==> src/rtl/shifter_stage.sv <==
// Barrel-shifter pipeline stage: computes the shifter operand and carry
// for the data-processing operand and registers them behind a valid/ready handshake.
module shifter_stage (
    input  logic        clk,
    input  logic        rst_n,
    input  logic        in_valid,
    output logic        in_ready,
    input  logic [31:0] shiftee,
    input  logic [1:0]  shift_type,
    input  logic [7:0]  shift_amt,
    input  logic        imm_form,
    input  logic        c_in,
    input  logic        flush,
    output logic        out_valid,
    input  logic        out_ready,
    output logic [31:0] shifter_operand,
    output logic        shifter_carry_out
);

    typedef enum logic [1:0] {
        SH_LSL = 2'b00,
        SH_LSR = 2'b01,
        SH_ASR = 2'b10,
        SH_ROR = 2'b11
    } shift_e;

    shift_e      op;
    logic [7:0]  n;
    logic [4:0]  r;
    logic        rrx;
    logic [31:0] res;
    logic        res_c;
    logic        accept;

    logic        out_valid_d, out_valid_q;
    logic [31:0] operand_d, operand_q;
    logic        carry_d, carry_q;

    // Immediate encodings reuse amount 0 to mean 32 (LSR/ASR) or RRX (ROR).
    always_comb begin
        op  = shift_e'(shift_type);
        n   = shift_amt;
        rrx = 1'b0;
        if (imm_form) begin
            n = {3'd0, shift_amt[4:0]};
            if (shift_amt[4:0] == 5'd0) begin
                if (op == SH_LSR || op == SH_ASR) begin
                    n = 8'd32;
                end else if (op == SH_ROR) begin
                    rrx = 1'b1;
                end
            end
        end
        r = n[4:0];
    end

    always_comb begin
        res   = shiftee;
        res_c = c_in;
        if (rrx) begin
            res   = {c_in, shiftee[31:1]};
            res_c = shiftee[0];
        end else if (n != 8'd0) begin
            case (op)
                SH_LSL: begin
                    if (n < 8'd32) begin
                        res   = shiftee << r;
                        res_c = shiftee[5'd0 - r];
                    end else begin
                        res   = 32'd0;
                        res_c = (n == 8'd32) ? shiftee[0] : 1'b0;
                    end
                end
                SH_LSR: begin
                    if (n < 8'd32) begin
                        res   = shiftee >> r;
                        res_c = shiftee[r - 5'd1];
                    end else begin
                        res   = 32'd0;
                        res_c = (n == 8'd32) ? shiftee[31] : 1'b0;
                    end
                end
                SH_ASR: begin
                    if (n < 8'd32) begin
                        res   = 32'($signed(shiftee) >>> r);
                        res_c = shiftee[r - 5'd1];
                    end else begin
                        res   = {32{shiftee[31]}};
                        res_c = shiftee[31];
                    end
                end
                default: begin
                    // Multiples of 32 leave the value intact but still report bit 31.
                    if (r == 5'd0) begin
                        res   = shiftee;
                        res_c = shiftee[31];
                    end else begin
                        res   = (shiftee >> r) | (shiftee << (6'd32 - {1'b0, r}));
                        res_c = shiftee[r - 5'd1];
                    end
                end
            endcase
        end
    end

    always_comb begin
        in_ready    = !flush && (!out_valid_q || out_ready);
        accept      = in_valid && in_ready;
        out_valid_d = out_valid_q;
        operand_d   = operand_q;
        carry_d     = carry_q;
        if (flush) begin
            out_valid_d = 1'b0;
        end else if (accept) begin
            out_valid_d = 1'b1;
        end else if (out_ready) begin
            out_valid_d = 1'b0;
        end
        if (accept) begin
            operand_d = res;
            carry_d   = res_c;
        end
    end

    always_ff @(posedge clk or negedge rst_n) begin
        if (!rst_n) begin
            out_valid_q <= 1'b0;
            operand_q   <= 32'd0;
            carry_q     <= 1'b0;
        end else begin
            out_valid_q <= out_valid_d;
            operand_q   <= operand_d;
            carry_q     <= carry_d;
        end
    end

    assign out_valid         = out_valid_q;
    assign shifter_operand   = operand_q;
    assign shifter_carry_out = carry_q;

endmodule

==> config.mk <==
export PLATFORM = ihp-sg13g2
export DESIGN_NAME = shifter_stage
export DESIGN_NICKNAME = d
export VERILOG_FILES = /design/src/rtl/shifter_stage.sv
export SDC_FILE = /design/constraint.sdc
export NUM_CORES = 1
export LEC_CHECK = 0
export BUFFER_PORTS_ARGS = -buffer_cell sg13g2_buf_2
export CAP_MARGIN = 20
export CORE_ASPECT_RATIO = 0.9
export CORE_MARGIN = 24
export CORE_UTILIZATION = 40
export DETAILED_ROUTE_END_ITERATION = 10
export GPL_ROUTABILITY_DRIVEN = 0
export SYNTH_ARGS = -nofsm -noshare
export SYNTH_HDL_FRONTEND = slang
export SYNTH_SLANG_ARGS = --single-unit
==> constraint.sdc <==
create_clock -name clk -period 2.7 [get_ports clk]
set_input_delay 0.54 -clock clk [delete_from_list [all_inputs] [get_ports clk]]
set_output_delay 0.54 -clock clk [all_outputs]
set_load 0.02 [all_outputs]
==> flow_summary.ini, run 1 <==
[pwr]
pwr-share-seq = 0.321
powerDensity_nw_per_um2 = 155.6
ir_drop_mv = 3.348
clkPwrFrac = 0.157
p_sw_uw = 944.0
leakage_uw = 1.368
p_total_uw = 2564
switching_share = 0.3682
p_int_uw = 1618
power_frac_comb = 0.522

[drt]
drt_iter0_drc = 953
wirelength_um = 52340
drtPass1Iterations = 5
wl_per_cell_um = 43.08
vias = 9795
via_per_inst = 8.062
drtAntennaViolNets = 0
drcViolationCount = 0

[sta]
max_freq_mhz = 432.6
post-route-min-period_ns = 2.312
relSlewSlack = 0.7370
finalHoldViolCount = 0
finalSetupViolCount = 0
drv_fanout = 0
rsz0062_at_grt = no
drv_slew = 0
clock_skew_ns = 0.002183
worstMarginPinSlew_ns = 0.6595
timing.final.crit_share = 0.8562
setup_tns_ns = 0

[critical_path]
slowest_delay_ns = 0.36
arrival_ns = 2.36
critPathTopFamily = buffers and inverters
timing.reg2reg.setup_slack_ns = 1.11
path_buf_inv = 4
rr_worst_depth = 7
reg2reg_to = shifter_operand[20]
path_cells = buf_2 -> buf_4 -> buf_2 -> buf_1 -> mux4_1 -> o21ai_1 -> a22oi_1 -> mux2_1 -> a221oi_1 -> nor3_1
crit_slowest_cell = mux4_1
cp_max_fo = 8
start_kind = primary input
crit_type = primary input to flip-flop
path_common_cell = buf_2
cp-end-kind = flip-flop
timing.rr.start = out_valid
required_ns = 2.75

[synth]
netlist-cell-type-count = 32
synth_top_area_share = 0.2502
ys.flop_type = dfrbpq_1
ys_seq_area_frac = 0.1094
synth_top_area_cell = mux4_1
synth_nets = 1124
ys_ff_latch = 34
ys.warnings.count = 1
synthesis.area_um2 = 15230
syn_inst = 1075
syn_avg_cell_area_um2 = 14.17
synth.area.top_cells = mux4_1 (25%), mux2_1 (16%), dfrbpq_1 (11%)

[clocking]
root_buffer = buf_8
cts_setup_buffers = 0
clk_pin_slew_ns = 0.03
cts_tree = done
htree_num_levels = 3
cts.sinks = 34
cts_resized = 0
clk_latency_ns = 0.17
cts-buffers-inserted = 9
ctsLongestPathBuffers = 2
cts_hold_buf = 0

[grt]
grt_start_max_net_pins = 9
antenna_found_initial = 0
grt_pass1_wl_um = 75050
first_global_vias = 9566
track_usage = 0.1124
overflow = 0

[hold_path]
min-delay-start = shifter_operand[7]
holdPathEnd = shifter_operand[7]
min_path_type = flip-flop to flip-flop
holdPathStages = 2

[die]
tapCellCount = 0
rows = 48
die_h_um = 233.1
fp.dieW_um = 253.7
fp.dieArea_um2 = 59140
core-area_um2 = 37280
io_pins = 84
start_util = 0.4086

[finish]
layout-drive-gt1-share = 0.1070
nets = 1260
layout_common_cells = buf_1 (172), mux2_1 (133), buf_2 (108)
num_antenna_cells = 0
final_cells = 1215
final_core_util = 0.4420
areaGrowthSynthToFinish_pct = 8.160
layout_commonest_cell = buf_1

[flow_run]
maxCapViolCount = 0

[place]
dp_cells = 1200
dpl.hpwl_um = 44250
io_buffers = 83

[outcome]
status = complete, no violations
[worst reg2reg max path, stage by stage (launching register included)]
cell and delay, ns:
dfrbpq_1 0.18, nor2b_1 0.08, nor3_1 0.27, buf_1 0.24, and2_1 0.21, nand2_1 0.10
nor3_1 0.22, a21oi_1 0.14
[power groups by stage]
stage / logic [µW] / clock network [µW] / registers (µW)
after floorplan: 825 / 0 / 876
after global placement: 1290 / 0 / 825
after detailed placement: 1300 / 0 / 829
after CTS: 1300 / 406 / 824
after global routing: 1400 / 426 / 830
final: 1340 / 402 / 823
[stage by stage]
step	instance area, µm²	hold WS (ns)	worst slack (ns)
6_report	16470	0.2870	0.3883
5_1_grt	16470	0.3103	0.3108
4_1_cts	16470	0.2919	0.4546
3_5_place_dp	16230	0.2841	0.2707
3_3_place_gp	16230	0.2756	0.3033
2_1_floorplan	15230	0.3224	0.7395
[cells in the mapped netlist (all sizes together), types with 5 or more instances]
cell	instances
buf	164
mux2	133
o21ai	107
mux4	100
nand2	92
nor2	77
a21oi	63
nand3	39
nand2b	36
a221oi	34
dfrbpq	34
nor3	34
a22oi	33
inv	25
and2	23
a21o	16
nor2b	13
or2	11
nand4	7
and3	6
nand3b	6
nor4	6
and4	5
[kinds of logic after synthesis]
kind of cell	share of synthesized area
AND/OR/NAND/NOR	0.2059
XOR/XNOR	0.003812
buffers and inverters	0.1019
flip-flops	0.1094
multiplexers	0.4086
AO/OA/AOI/OAI	0.1705
[layout make-up]
type	instances	area [µm²]
Clock buffer	9	212.3
Clock inverter	6	32.66
Fill cell	2382	20800
Inverter	25	136.1
Multi-Input combinational cell	852	12020
Sequential cell	34	1666
Timing Repair Buffer	289	2413
[state kept, by name, summed over array words and instances, names as in the netlist]
| signal | flops |
|---|---|
| out_valid | 1 |
| shifter_operand | 32 |
| shifter_carry_out | 1 |
[worst max path at each step]
stage                    endpoint  depth (start not counted)         start
3_3_place_gp   shifter_operand[3]                         10  shift_amt[0]
3_5_place_dp   shifter_operand[3]                         10  shift_amt[0]
2_1_floorplan   shifter_carry_out                         10  shift_amt[1]
6_report       shifter_operand[3]                         10  shift_amt[0]
4_1_cts        shifter_operand[3]                         10  shift_amt[0]
5_1_grt         shifter_carry_out                          9  shift_amt[3]
[metal layers]
layer / part of all wire / vias to the layer above / GRT usage / wire (µm)
Metal4: 0.092 / 48 / 0.006671 / 4839
Metal5: 0.014 / - / 0.002730 / 748
Metal3: 0.49 / 666 / 0.1998 / 25560
Metal1: - / 4392 / - / -
Metal2: 0.40 / 4689 / 0.2448 / 21190
(Power assumes the default switching activity.)
==> inputs of run 2 (changes only) <==
- CORE_MARGIN: 24 -> default
- RECOVER_POWER: default -> 100
==> flow_summary.ini, run 2 (synthesized netlist as in run 1, its figures left out) <==
[critical_path]
start_kind = primary input
crit_type = primary input to flip-flop
cp_max_fo = 7
arrival_ns = 2.49
rr_worst_depth = 6
timing.rr.start = out_valid
timing.reg2reg.setup_slack_ns = 1.00
required_ns = 2.74
cp-end-kind = flip-flop
reg2reg_to = shifter_operand[8]

[pwr]
p_sw_uw = 937.4
clkPwrFrac = 0.158
switching_share = 0.3705
power_frac_comb = 0.517
powerDensity_nw_per_um2 = 154.7
p_total_uw = 2530
p_int_uw = 1591
leakage_uw = 1.370
ir_drop_mv = 3.518
pwr-share-seq = 0.325

[die]
die_h_um = 220.1
tapCellCount = 0
start_util = 0.4096
core-area_um2 = 37190
fp.dieArea_um2 = 52980
io_pins = 84
fp.dieW_um = 240.7
rows = 48

[hold_path]
holdPathStages = 2
holdPathEnd = shifter_operand[7]
min-delay-start = shifter_operand[7]
min_path_type = flip-flop to flip-flop

[grt]
track_usage = 0.1263
grt_pass1_wl_um = 75090
first_global_vias = 9730
grt_start_max_net_pins = 9
metal4_usage = 0.01755
grt_use_metal2 = 0.2748
antenna_found_initial = 0
use_metal3 = 0.2170
top_usage_layer = Metal2
overflow = 0

[drt]
via_per_inst = 8.081
vias = 9875
drt_iter0_drc = 1120
drtPass1Iterations = 5
wl_per_cell_um = 42.39
wirelength_um = 51800
drcViolationCount = 0
drtAntennaViolNets = 0

[finish]
nets = 1267
largest_register_ffs = 32
num_antenna_cells = 0
fillers = 2355
multiInputGateArea_um2 = 12020
layout_commonest_cell = buf_1
areaGrowthSynthToFinish_pct = 7.373
finalInstanceArea_um2 = 16360
layout_common_cells = buf_1 (228), mux2_1 (133), o21ai_1 (107)
final_core_util = 0.4398
layout-drive-gt1-share = 0.06628
regArea_um2 = 1666

[place]
io_buffers = 83
dpl.hpwl_um = 43870
placed_area_um2 = 16190

[sta]
worst_hold_slack_ns = 0.2937
setup_tns_ns = 0
timing.final.crit_share = 0.9060
finalSetupViolCount = 0
relSlewSlack = 0.7897
finalHoldViolCount = 0
max_freq_mhz = 408.8
drv_slew = 0
drv_fanout = 0
worstMarginPinSlew_ns = 0.5273
rsz0062_at_grt = no
post-route-min-period_ns = 2.446
clock_skew_ns = 0.002763

[clocking]
cts.sinks = 34
cts_hold_buf = 0
cts_tree = done
htree_num_levels = 3
cts_resized = 0
clk_latency_ns = 0.17
cts-buffers-inserted = 9
ctsLongestPathBuffers = 2
cts_setup_buffers = 0
clk_pin_slew_ns = 0.03
root_buffer = buf_8

[outcome]
status = complete, no violations

[flow_run]
maxCapViolCount = 0
## run 2: changes by cell type in the layout (fill, tap and decap cells not counted), sizes merged
| cell | delta |
|---|---|
| buf | +7 |
## run 2: how the worst max path moves through the flow
stage,startpoint,to,cells after the start
after floorplan,shift_amt[1],shifter_carry_out,10
after global placement,shift_amt[1],shifter_operand[25],10
after detailed placement,shift_amt[1],shifter_operand[25],10
after CTS,shift_amt[1],shifter_operand[25],10
after global routing,shift_amt[1],shifter_operand[27],10
final,shift_amt[1],shifter_operand[25],10
## run 2: metal layers
metal / wire [µm] / up-vias
Metal1: - / 4412
Metal2: 20680 / 4690
Metal3: 24770 / 721
Metal4: 5782 / 52
Metal5: 569 / -
## run 2: power by group through the flow
| stage | sequential, µW | combinational (µW) | clock [µW] |
|---|---|---|---|
| 6_report | 821 | 1310 | 401 |
| 4_1_cts | 825 | 1290 | 404 |
| 5_1_grt | 829 | 1370 | 426 |
| 2_1_floorplan | 876 | 825 | 0 |
| 3_5_place_dp | 829 | 1280 | 0 |
| 3_3_place_gp | 824 | 1280 | 0 |
## run 2: through the flow
step | std cells | setup slack (ns)
2_1_floorplan | 1075 | 0.7395
6_report | 1222 | 0.2539
4_1_cts | 1222 | 0.5072
3_5_place_dp | 1207 | 0.3285
3_3_place_gp | 1207 | 0.3361
5_1_grt | 1222 | 0.2210
## run 2: critical path, stage by stage
cell and delay (ns):
buf_1 0.19, buf_1 0.24, buf_1 0.24, buf_1 0.22, mux4_1 0.33, mux2_1 0.16, mux2_1 0.19, a221oi_1 0.21
or2_1 0.12, o21ai_1 0.04
## run 2: layout make-up
type / instances / share of cell area
clock buffer: 9 / 0.01298
clock inverter: 6 / 0.001997
inverter: 25 / 0.008320
multi-input combinational: 852 / 0.7346
sequential: 34 / 0.1018
timing repair buffer: 296 / 0.1402
